**src/rtl/vga_mem_arbiter.sv**
```systemverilog
// rtl/vga_mem_arbiter.sv - single-port memory arbiter between a host access buffer and a video fetch stream
// Host accesses are buffered one deep and may be deferred by video for at most HOST_MAX_WAIT cycles.
module vga_mem_arbiter #(
  parameter int ADDR_W        = 16,
  parameter int DATA_W        = 32,
  parameter int HOST_MAX_WAIT = 4
) (
  input  logic              clk,
  input  logic              arst,
  input  logic              host_req_i,
  input  logic              host_we_i,
  input  logic [ADDR_W-1:0] host_addr_i,
  input  logic [DATA_W-1:0] host_wdata_i,
  output logic              host_ready_o,
  output logic              host_rvalid_o,
  output logic [DATA_W-1:0] host_rdata_o,
  input  logic              vid_req_i,
  input  logic [ADDR_W-1:0] vid_addr_i,
  output logic              vid_ack_o,
  output logic              vid_rvalid_o,
  output logic [DATA_W-1:0] vid_rdata_o,
  output logic              mem_en_o,
  output logic              mem_we_o,
  output logic [ADDR_W-1:0] mem_addr_o,
  output logic [DATA_W-1:0] mem_wdata_o,
  input  logic [DATA_W-1:0] mem_rdata_i
);

  localparam logic [3:0] MAX_WAIT = 4'(HOST_MAX_WAIT);

  logic              pend_q, pend_d;
  logic              pend_we_q;
  logic [ADDR_W-1:0] pend_addr_q;
  logic [DATA_W-1:0] pend_wdata_q;
  logic [3:0]        wait_q, wait_d;

  logic              host_gnt;
  logic              vid_gnt;
  logic              host_accept;

  logic              mem_en_q, mem_we_q;
  logic [ADDR_W-1:0] mem_addr_q;
  logic [DATA_W-1:0] mem_wdata_q;

  // Read tags: stage 1 travels with the command, stage 2 lines up with mem_rdata_i.
  logic              rd1_host_q, rd1_vid_q;
  logic              rd2_host_q, rd2_vid_q;
  logic [DATA_W-1:0] host_hold_q, vid_hold_q;

  always_comb begin
    host_gnt    = pend_q && (!vid_req_i || (wait_q == MAX_WAIT));
    vid_gnt     = vid_req_i && !host_gnt;
    host_accept = host_req_i && !pend_q;

    pend_d = pend_q;
    if (host_gnt) begin
      pend_d = 1'b0;
    end
    if (host_accept) begin
      pend_d = 1'b1;
    end

    wait_d = wait_q;
    if (!pend_q || host_gnt) begin
      wait_d = 4'd0;
    end else if (wait_q != MAX_WAIT) begin
      wait_d = wait_q + 4'd1;
    end
  end

  always_ff @(posedge clk or posedge arst) begin
    if (arst) begin
      pend_q       <= 1'b0;
      pend_we_q    <= 1'b0;
      pend_addr_q  <= '0;
      pend_wdata_q <= '0;
      wait_q       <= 4'd0;
    end else begin
      pend_q <= pend_d;
      wait_q <= wait_d;
      if (host_accept) begin
        pend_we_q    <= host_we_i;
        pend_addr_q  <= host_addr_i;
        pend_wdata_q <= host_wdata_i;
      end
    end
  end

  always_ff @(posedge clk or posedge arst) begin
    if (arst) begin
      mem_en_q    <= 1'b0;
      mem_we_q    <= 1'b0;
      mem_addr_q  <= '0;
      mem_wdata_q <= '0;
      rd1_host_q  <= 1'b0;
      rd1_vid_q   <= 1'b0;
      rd2_host_q  <= 1'b0;
      rd2_vid_q   <= 1'b0;
    end else begin
      mem_en_q   <= host_gnt || vid_gnt;
      mem_we_q   <= host_gnt && pend_we_q;
      rd1_host_q <= host_gnt && !pend_we_q;
      rd1_vid_q  <= vid_gnt;
      rd2_host_q <= rd1_host_q;
      rd2_vid_q  <= rd1_vid_q;
      if (host_gnt) begin
        mem_addr_q  <= pend_addr_q;
        mem_wdata_q <= pend_wdata_q;
      end else if (vid_gnt) begin
        mem_addr_q  <= vid_addr_i;
      end
    end
  end

  // Read data is passed through in its strobe cycle and held afterwards.
  always_ff @(posedge clk or posedge arst) begin
    if (arst) begin
      host_hold_q <= '0;
      vid_hold_q  <= '0;
    end else begin
      if (rd2_host_q) begin
        host_hold_q <= mem_rdata_i;
      end
      if (rd2_vid_q) begin
        vid_hold_q <= mem_rdata_i;
      end
    end
  end

  assign host_ready_o  = !pend_q;
  assign vid_ack_o     = vid_gnt;
  assign mem_en_o      = mem_en_q;
  assign mem_we_o      = mem_we_q;
  assign mem_addr_o    = mem_addr_q;
  assign mem_wdata_o   = mem_wdata_q;
  assign host_rvalid_o = rd2_host_q;
  assign vid_rvalid_o  = rd2_vid_q;
  assign host_rdata_o  = rd2_host_q ? mem_rdata_i : host_hold_q;
  assign vid_rdata_o   = rd2_vid_q ? mem_rdata_i : vid_hold_q;

endmodule
```
**config.mk**
```make
export PLATFORM = ihp-sg13g2
export DESIGN_NAME = vga_mem_arbiter
export DESIGN_NICKNAME = d
export VERILOG_FILES = /design/src/rtl/vga_mem_arbiter.sv
export SDC_FILE = /design/constraint.sdc
export NUM_CORES = 1
export LEC_CHECK = 0
export ABC_AREA = 1
export BUFFER_PORTS_ARGS = -buffer_cell sg13g2_buf_2
export CELL_PAD_IN_SITES_DETAIL_PLACEMENT = 1
export CELL_PAD_IN_SITES_GLOBAL_PLACEMENT = 1
export CORE_MARGIN = 22
export CORE_UTILIZATION = 40
export DETAILED_ROUTE_END_ITERATION = 12
export PLACE_DENSITY = 0.77
export RECOVER_POWER = 100
export SYNTH_ARGS = -nofsm -noshare
export SYNTH_HDL_FRONTEND = slang
export SYNTH_SLANG_ARGS = --single-unit
```
**constraint.sdc**
```tcl
create_clock -name clk -period 3.7 [get_ports clk]
set_input_delay 0.185 -clock clk [delete_from_list [all_inputs] [get_ports clk]]
set_output_delay 0.185 -clock clk [all_outputs]
set_load 0.05 [all_outputs]
```
## Yosys cells after proc, flatten, opt, wreduce, memory -nomap -nowiden

Cells that the tools add are included.

| cells by class | value |
|---|---|
| muxes and demuxes | 8 |
| reduce and logical (&&, ||, !) cells | 15 |
| add/sub/neg operators | 1 |
| equality and inequality tests | 2 |

Operator list:

| kind | number |
|---|---|
| $mux 32 | 2 |
| $mux 16 | 2 |
| $mux 4 | 2 |
| $reduce_bool 2->1 | 3 |
| $logic_and 1x1->1 | 5 |
| $add 4x1->4 const B | 1 |
| $eq 4x3->1 const B | 1 |
| $logic_not 1->1 | 4 |
| $ne 4x3->1 const B | 1 |
| $logic_or 1x1->1 | 3 |
| $mux 1 | 2 |

| storage, ports and cells | value |
|---|---|
| flip-flop bits (word level) | 172 |
| input bits | 101 |
| word-level logic and storage cells | 41 |
| output and inout bits | 118 |

## Logic depth before layout (Yosys ltp)

Gate-level depths: netlist (run 1).

| logic depth | value |
|---|---|
| depth in word-level cells | 7 |
| gate-level depth with buffers | 9 |

## Least setup slack after synthesis (run 1)

OpenSTA, ideal clock, no wires.

| path | value |
|---|---|
| kind | reg2out |
| from | register rd2_host_q, in the netlist host_rvalid_o |
| to | output port host_rdata_o[10] |
| stages on the path, launching flop included | 4 |
| required time | 3.515 ns |
| path slack | 2.508 ns |
| buffers on the path | 2 |
| data arrival time | 1.007 ns |
| cells stage by stage | dfrbpq_1 > buf_1 > buf_1 > mux2_1 |

| on the way | value |
|---|---|
| word-level cells in the longest chain between the ends | 1 |

Ends and longest elaborated chain:

| item | line | source |
|---|---|---|
| start: declaration | 47 | `logic rd2_host_q, rd2_vid_q;` |
| start signal: assignment | 104 | `rd2_host_q <= rd1_host_q;` |
| $mux 32 | n/a |  |
| end: declaration | 16 | `output logic [DATA_W-1:0] host_rdata_o,` |

Every way passes these cells.

## Worst setup path in the final report (run 1)

| path | value |
|---|---|
| from | register rd2_vid_q, in the netlist vid_rvalid_o |
| to | output port vid_rdata_o[14] |

| on the way | value |
|---|---|
| word-level cells in the longest chain between the ends | 1 |

Ends and longest elaborated chain:

| item | line | source |
|---|---|---|
| start: declaration | 47 |  |
| start signal: assignment | 105 | `rd2_vid_q <= rd1_vid_q;` |
| $mux 32 | n/a |  |
| end: declaration | 21 | `output logic [DATA_W-1:0] vid_rdata_o,` |

Every way passes these cells.

==> results of run 1 <==
[cells by family after synthesis]
logic type                synth area share
xor gates and xnor gates           0.00118
buffers and inverters               0.0430
and+or+nand+nor                      0.106
DFF                                  0.684
muxes                                0.119
AOI/OAI and AO/OA                   0.0471
[synth_stat cells]
cell	number	area (sq um)
a21oi_1	32	290
and2_1	1	9.07
buf_1	11	79.8
buf_2	13	118
buf_4	7	102
buf_8	1	23.6
dfrbpq_1	172	8430
inv_1	38	207
mux2_1	81	1470
nand2_1	68	494
nand2_2	3	32.7
nand3_1	33	299
nor2_1	36	261
nor2_2	3	32.7
nor2b_1	17	154
nor3_1	2	18.1
o21ai_1	32	290
xor2_1	1	14.5
[per-stage QoR]
step	hold WS (ps)	instance area, sq um	util
finish	12.6	16400	0.540
detailed placement	185	14500	0.475
floorplan	184	12300	-
global route	0.132	16400	0.540
CTS	0.0829	16600	0.546
global placement	184	14500	0.475
[repair_timing]
item / in CTS / in global routing
setup buffers: 0 / 0
endpoints found under the hold margin: 36 / 3
hold buffers: 36 / 3
[metal layers]
metal   wire, microns  part of all wire  global-route usage  up-vias
Metal4            389             0.013             0.00294        2
Metal2          16800              0.55               0.218     2477
Metal1              -                 -                   -     2658
Metal5              1          0.000032                   0        -
Metal3          13500              0.44               0.133       36
[layout make-up]
class,instances,area (sq um)
flip-flops and latches,172,8430
inverters,38,207
fillers,1917,14000
clock inverters,12,65.3
repair buffers,326,2900
multi-input cells,309,3350
clock buffers,49,1500
[where the power goes]
part / switching, W / internal (W)
Combinational: 0.000991 / 0.000374
Clock: 0.000594 / 0.00129
Sequential: 0.000128 / 0.00310
[worst max path at each step]
| stage | slack, ps | endpoint |
|---|---|---|
| 2_1_floorplan | 380 | host_hold_q[0] |
| 3_3_place_gp | 2200 | host_hold_q[6] |
| 3_5_place_dp | 2110 | vid_hold_q[7] |
| 4_1_cts | 1850 | vid_rdata_o[16] |
| 5_1_grt | 1730 | vid_rdata_o[18] |
| 6_report | 1860 | vid_rdata_o[14] |
[flip-flops by register name, indices dropped and copies added (netlist names)]
signal         count
pend_q             1
mem_wdata_o       32
pend_addr_q       16
vid_hold_q        32
rd1_host_q         1
host_hold_q       32
wait_q             4
mem_we_o           1
mem_en_o           1
rd1_vid_q          1
host_rvalid_o      1
pend_wdata_q      32
pend_we_q          1
vid_rvalid_o       1
mem_addr_o        16
[worst register-to-register path, stage by stage, from the launching register on]
cell	delay (ps)
dfrbpq_1	270
inv_1	80
nand2_1	120
buf_1	200
buf_1	200
buf_1	190
buf_1	200
nor2_1	80
a21oi_1	90
==> flow_summary.yaml, run 1 <==
floorplanning:
  rows: 46
  die_area_sq_um: 48200
  die_w_microns: 220
  io_pins: 219
  core-area_sq_um: 30500
  nWellTaps: 0
  start_util: 0.404
  die_h_microns: 220
finish:
  final_nets: 997
  area_delta_synth_final_pct: 33.5
  antenna-diode-count: 0
  stdcell_count: 906
  drive_gt1_frac: 0.164
  final_common_cell: "buf_1"
  final_cell_mix: "buf_1 (188), dfrbpq_1 (172), buf_2 (99)"
place:
  dp.cells: 806
  post-place-ws_ps: 2110
  gp_congestion: 0.597
  port-buffer-count: 218
  dp_hpwl_microns: 23700
clock_network:
  cts_tree: "built"
  worstSkewPairLatency_ps: 370
  clock_sinks: 172
  htreeDepth: 5
  cts_buffers: 49
  root_buffer: "buf_8"
  path_clk_slew_ps: 30
  cts_resized: 0
  clk_path_buf_depth: 3
min_path:
  min_to: "pend_wdata_q[22]"
  holdCritStartpoint: "host_wdata_i[22]"
  hold_path_class: "input pin to flip-flop"
  holdPathStages: 3
grt:
  grt_use_total: 0.0860
  grt-ovfl-total: 0
  antenna_found_initial: 0
  grt_max_degree: 17
  grt_pass1_vias: 5853
  grt_pass1_wl_microns: 46400
synth:
  synthesis.nets: 652
  syn_area_sq_um: 12300
  avgSynthCellArea_sq_um: 22.4
  syn_inst: 551
  ys_warn_count: 1
  ys_seq_area_frac: 0.684
  ys_types: 18
  yosys_register_bits: 172
worst_setup_path:
  crit_chain: "buf_1, buf_1, mux2_1, buf_1"
  critPathTopFamily: "buffers and inverters"
  r2r_slack_ps: 2140
  reg2reg_depth: 8
  arrival_ps: 1650
  crit_type: "flip-flop to output port"
  cp.depth: 4
  cp.buffers_inverters: 3
  critPathLaunch: "vid_rvalid_o"
  start_kind: "flip-flop"
  worstPathRequired_ps: 3510
  reg2reg_from: "pend_q"
  crit_path_top_delay_cell: "dfrbpq_1"
  slowest_delay_ps: 300
  cp-end-kind: "output port"
  critPathMaxFanout: 8
  r2r_end: "pend_wdata_q[29]"
  cpMostUsedCell: "buf_1"
power_and_ir_drop:
  p_leak_nw: 921
  pwr_density_cell_nw_per_um2: 394
  vdd_drop_max_mv: 4.94
  finalPower_w: 0.00648
run_status:
  violations: "max-fanout violations"
  status: "finished, violations left"
timing:
  hold_violations: 0
  finalCriticalPeriod_ps: 1840
  setup_ws_ps: 1860
  tns_ps: 0
  clock_skew_ps: 7.44
  period_share: 0.497
  maxSlewHeadroom: 0.865
  tightest_slew_ps: 339
  drv_fanout: 1
  fmax_mhz: 543
  setup_viol: 0
  maxSlewViolCount: 0
  rsz0062_at_grt: "false"
routing:
  wl_per_cell_microns: 34.0
  drc: 0
  routed_wirelength_microns: 30800
  antenna_left: 0
  dr.pass1.iters: 4
  vias_per_cell: 5.71
  vias: 5173
  drt_iter0_markers: 173
job:
  drv_cap: 0
(Power assumes the default switching activity.)
==> inputs of run 2 (changes only) <==
==> constraint.sdc (replaced) <==
create_clock -name clk -period 1.85 [get_ports clk]
set_input_delay 0.0925 -clock clk [delete_from_list [all_inputs] [get_ports clk]]
set_output_delay 0.0925 -clock clk [all_outputs]
set_load 0.05 [all_outputs]
==> run 2 against run 1 <==
The run still ends with max-fanout violations unresolved. Power grew 100%. First-iteration DRC count rose by 56%. Sequential power rose by 100%. Via count is 8.8% higher. Die area did not move. Critical endpoint is now host_rdata_o[10]. Largest cell class unchanged.
==> flow_summary.yaml, run 2 (same netlist as run 1, synthesis figures left out) <==
grt:
  antenna_found_initial: 0
  grtUsagemetal2: 0.248
  grt_use_total: 0.0909
  grt_pass1_vias: 6080
  metal4_usage: 0.00175
  grt_pass1_wl_microns: 49200
  grt_max_degree: 17
  use_metal3: 0.128
  grt-ovfl-total: 0
  busiest_layer: "Metal2"
timing:
  rsz0062_at_grt: "false"
  period_share: 0.889
  maxSlewHeadroom: 0.893
  tightest_slew_ps: 269
  fmax_mhz: 608
  clock_skew_ps: 6.95
  drv_fanout: 1
  finalCriticalPeriod_ps: 1640
  hold_violations: 0
  setup_viol: 0
  tns_ps: 0
  maxSlewViolCount: 0
job:
  drv_cap: 0
worst_setup_path:
  cpMostUsedCell: "buf_1"
  r2r_slack_ps: 500
  reg2reg_depth: 8
  cp-end-kind: "output port"
  arrival_ps: 1550
  critPathCapture: "host_rdata_o[10]"
  critPathMaxFanout: 8
  crit_type: "flip-flop to output port"
  r2r_end: "mem_wdata_o[10]"
  slowest_delay_ps: 280
  crit_path_top_delay_cell: "dfrbpq_1"
  critPathLaunch: "host_rvalid_o"
  reg2reg_from: "wait_q[2]"
  worstPathRequired_ps: 1760
  crit_chain: "buf_1, buf_1, mux2_1, buf_1"
  start_kind: "flip-flop"
finish:
  area.sequential_sq_um: 8430
  multi_input_area_sq_um: 3350
  final_cell_mix: "buf_1 (191), dfrbpq_1 (172), buf_2 (103)"
  final_common_cell: "buf_1"
  final_nets: 1063
  antenna-diode-count: 0
  num-fill-cells: 1889
  drive_gt1_frac: 0.158
  fin_util: 0.574
  area_delta_synth_final_pct: 41.8
min_path:
  hold_path_class: "input pin to flip-flop"
floorplanning:
  die_w_microns: 220
  rows: 46
  nWellTaps: 0
  die_h_microns: 220
  die_area_sq_um: 48200
  start_util: 0.404
  core-area_sq_um: 30500
  io_pins: 219
clock_network:
  clk_path_buf_depth: 3
  path_clk_slew_ps: 30
  htreeDepth: 5
  root_buffer: "buf_8"
  cts_tree: "built"
  worstSkewPairLatency_ps: 370
  clock_sinks: 172
  cts_buffers: 49
routing:
  vias_per_cell: 5.79
  vias: 5626
  routed_wirelength_microns: 32600
  antenna_left: 0
  dr.pass1.iters: 6
  wl_per_cell_microns: 33.6
  drt_iter0_markers: 270
  drc: 0
power_and_ir_drop:
  comb_power_share: 0.217
  swShare: 0.267
  p_sw_w: 0.00350
  pwr-share-seq: 0.493
  vdd_drop_max_mv: 9.28
  p_leak_nw: 864
  power_frac_clock: 0.290
  p_int_w: 0.00961
  pwr_density_cell_nw_per_um2: 750
place:
  dp_hpwl_microns: 23100
  port-buffer-count: 218
  gp_congestion: 0.572
run_status:
  status: "finished, violations left"
  violations: "max-fanout violations"
==> run 2: final cells by class <==
class | count | share of cell area
clock inverter | 12 | 0.00374
sequential | 172 | 0.482
timing repair buffer | 392 | 0.224
clock buffer | 49 | 0.0861
multi-input combinational | 309 | 0.192
inverter | 38 | 0.0118
==> run 2: worst min-delay path by stage <==
stage | endpoint | slack (ps) | cells past startpoint | start
global route | pend_q | 50 | 3 | host_req_i
finish | pend_q | 60 | 3 | host_req_i
detailed placement | vid_rvalid_o | 180 | 0 | rd1_vid_q
global placement | host_rvalid_o | 190 | 0 | rd1_host_q
floorplan | host_rvalid_o | 180 | 0 | rd1_host_q
CTS | pend_q | 60 | 3 | host_req_i
==> run 2: repair_timing <==
action | in CTS | in global routing
resized for setup | 0 | 0
hold buffers | 98 | 0
endpoints found under the hold margin | 130 | 0
setup buffers | 0 | 0
==> run 2: power by group through the flow <==
stage / logic, W / registers [W] / clock network [W]
2_1_floorplan: 0.00146 / 0.00691 / 0
4_1_cts: 0.00300 / 0.00647 / 0.00384
6_report: 0.00284 / 0.00646 / 0.00381
3_3_place_gp: 0.00279 / 0.00647 / 0
5_1_grt: 0.00303 / 0.00653 / 0.00402
3_5_place_dp: 0.00285 / 0.00651 / 0
==> run 2: per-stage QoR <==
stage	hold slack [ps]	instance area, sq um	total power [W]	instances	setup WS, ps
4_1_cts	59.9	17700	0.0133	972	268
3_5_place_dp	185	14500	0.00936	813	632
3_3_place_gp	187	14500	0.00926	813	735
2_1_floorplan	184	12300	0.00836	551	61.8
5_1_grt	53.7	17500	0.0136	972	85.3
6_report	60.1	17500	0.0131	972	206
==> run 2: worst max-delay path, delay by kind of cell (launching register included) <==
kind                   cells  cell delay (ps)
flip-flops                 1              280
multiplexers               1              230
buffers and inverters      3              670
==> run 2: per-layer routing <==
layer | wire length [microns] | vias up
Metal1 | - | 2798
Metal3 | 13100 | 89
Metal2 | 18700 | 2739
Metal5 | 0 | -
Metal4 | 817 | 0
==> inputs of run 3 (changes only) <==
--- a/config.mk
+++ b/config.mk
@@ -7,12 +7,10 @@
 export LEC_CHECK = 0
 export ABC_AREA = 1
 export BUFFER_PORTS_ARGS = -buffer_cell sg13g2_buf_2
-export CELL_PAD_IN_SITES_DETAIL_PLACEMENT = 1
-export CELL_PAD_IN_SITES_GLOBAL_PLACEMENT = 1
 export CORE_MARGIN = 22
 export CORE_UTILIZATION = 40
 export DETAILED_ROUTE_END_ITERATION = 12
-export PLACE_DENSITY = 0.77
+export PLACE_DENSITY = 0.67
 export RECOVER_POWER = 100
 export SYNTH_ARGS = -nofsm -noshare
 export SYNTH_HDL_FRONTEND = slang
==> constraint.sdc (replaced) <==
create_clock -name clk -period 1.49 [get_ports clk]
set_input_delay 0.0745 -clock clk [delete_from_list [all_inputs] [get_ports clk]]
set_output_delay 0.0745 -clock clk [all_outputs]
set_load 0.05 [all_outputs]
==> run 3 against run 2 <==
The run still ends with max-fanout violations unresolved. Power is 24% higher. Worst hold slack better by 75 ps. Sequential share of layout area is 0.48 points lower. Clock power is 23% higher. Worst setup slack worse by 98 ps. Global-route usage is 1.1 points lower. Critical path depth stayed put. Core utilization is 0.57 points higher.
==> flow_summary.yaml, run 3 (same netlist as run 1, synthesis figures left out) <==
timing:
  drv_fanout: 1
  tightest_slew_ps: 294
  setup_viol: 0
  period_share: 0.927
  finalCriticalPeriod_ps: 1380
  tns_ps: 0
  fmax_mhz: 724
  maxSlewViolCount: 0
  hold_violations: 0
  rsz0062_at_grt: "false"
  clock_skew_ps: 12.0
  maxSlewHeadroom: 0.883
grt:
  antenna_found_initial: 0
  grt_pass1_wl_microns: 43200
  grt_pass1_vias: 5703
  grt_use_total: 0.0798
  grt-ovfl-total: 0
  grt_max_degree: 17
worst_setup_path:
  critPathLaunch: "host_rvalid_o"
  crit_type: "flip-flop to output port"
  cp.buffers_inverters: 3
  r2r_end: "mem_wdata_o[31]"
  cp-end-kind: "output port"
  critPathMaxFanout: 8
  crit_chain: "buf_8, buf_4, mux2_1, buf_2"
  reg2reg_from: "wait_q[0]"
  critPathCapture: "host_rdata_o[11]"
  slowest_delay_ps: 320
  worstPathRequired_ps: 1420
  critPathTopFamily: "buffers and inverters"
  r2r_slack_ps: 240
  arrival_ps: 1310
  reg2reg_depth: 8
  cp.depth: 4
  start_kind: "flip-flop"
  crit_path_top_delay_cell: "dfrbpq_1"
job:
  drv_cap: 0
clock_network:
  cts_buffers: 49
  cts_tree: "built"
  htreeDepth: 5
  cts_hold_buf: 98
  clock_sinks: 172
  root_buffer: "buf_8"
  clk_path_buf_depth: 3
  cts_resized: 0
  cts_setup_buffers: 0
  worstSkewPairLatency_ps: 370
  path_clk_slew_ps: 30
finish:
  final_common_cell: "dfrbpq_1"
  antenna-diode-count: 0
  final_cell_mix: "dfrbpq_1 (172), buf_1 (154), buf_2 (145)"
  area_delta_synth_final_pct: 43.2
  drive_gt1_frac: 0.203
  final_nets: 1071
routing:
  routed-wl-metal3_microns: 13300
  vias_per_cell: 5.37
  wl_metal4_microns: 510
  routed_wirelength_microns: 28400
  drt_iter0_markers: 240
  drc: 0
  wl_per_cell_microns: 29.0
  antenna_left: 0
  vias: 5262
  metal2_length_microns: 14600
  dr.pass1.iters: 4
floorplanning:
  core-area_sq_um: 30500
  die_h_microns: 220
  nWellTaps: 0
  io_pins: 219
  die_w_microns: 220
  die_area_sq_um: 48200
  start_util: 0.404
  rows: 46
place:
  gp_congestion: 0.582
  dp_hpwl_microns: 21000
  port-buffer-count: 218
power_and_ir_drop:
  finalPower_w: 0.0162
  pwr_density_cell_nw_per_um2: 919
  p_leak_nw: 962
  vdd_drop_max_mv: 6.36
run_status:
  status: "finished, violations left"
  violations: "max-fanout violations"
min_path:
  hold_path_class: "input pin to flip-flop"
==> run 3: how the worst min path moves through the flow <==
stage / endpoint / startpoint / slack (ps) / cells past startpoint
5_1_grt: pend_wdata_q[1] / host_req_i / 160 / 4
6_report: pend_wdata_q[2] / host_req_i / 130 / 4
4_1_cts: vid_hold_q[26] / arst / 20 / 3
2_1_floorplan: host_rvalid_o / rd1_host_q / 180 / 0
3_3_place_gp: host_rvalid_o / rd1_host_q / 180 / 0
3_5_place_dp: host_rvalid_o / rd1_host_q / 180 / 0
==> run 3: per-stage QoR <==
stage	area [sq um]	utilization	std cells	worst slack, ps	hold WS [ps]
6_report	17600	0.579	980	108	135
3_3_place_gp	14700	0.481	820	456	185
4_1_cts	17800	0.585	980	71.5	24.6
5_1_grt	17600	0.579	980	1.46	158
2_1_floorplan	12300	-	551	311	184
3_5_place_dp	14700	0.481	821	397	184
==> run 3: cell type report <==
cell class              instances  area, sq um
fillers                      1515        12800
repair buffers                400         4100
clock inverters                12         65.3
inverters                      38          207
flip-flops and latches        172         8430
multi-input cells             309         3350
clock buffers                  49         1500
==> run 3: worst reg2reg max path: cells and delay by family, from the launching register on <==
family | cells | stage delay (ps)
buffers and inverters | 2 | 410
DFF | 1 | 200
and+or+nand+nor | 5 | 480
AOI/OAI and AO/OA | 1 | 40
==> run 3: report_power, final <==
part / switching [W] / internal [W] / total (W)
sequential: 0.000300 / 0.00770 / 0.00800
clock: 0.00146 / 0.00321 / 0.00467
combinational: 0.00243 / 0.00111 / 0.00354
total: 0.00419 / 0.0120 / 0.0162
==> run 3: layer usage <==
metal,global-route usage,share of wire,vias to the layer above
Metal2,0.191,0.51,2376
Metal4,0,0.018,0
Metal5,0,0,-
Metal1,-,-,2815
Metal3,0.134,0.47,71
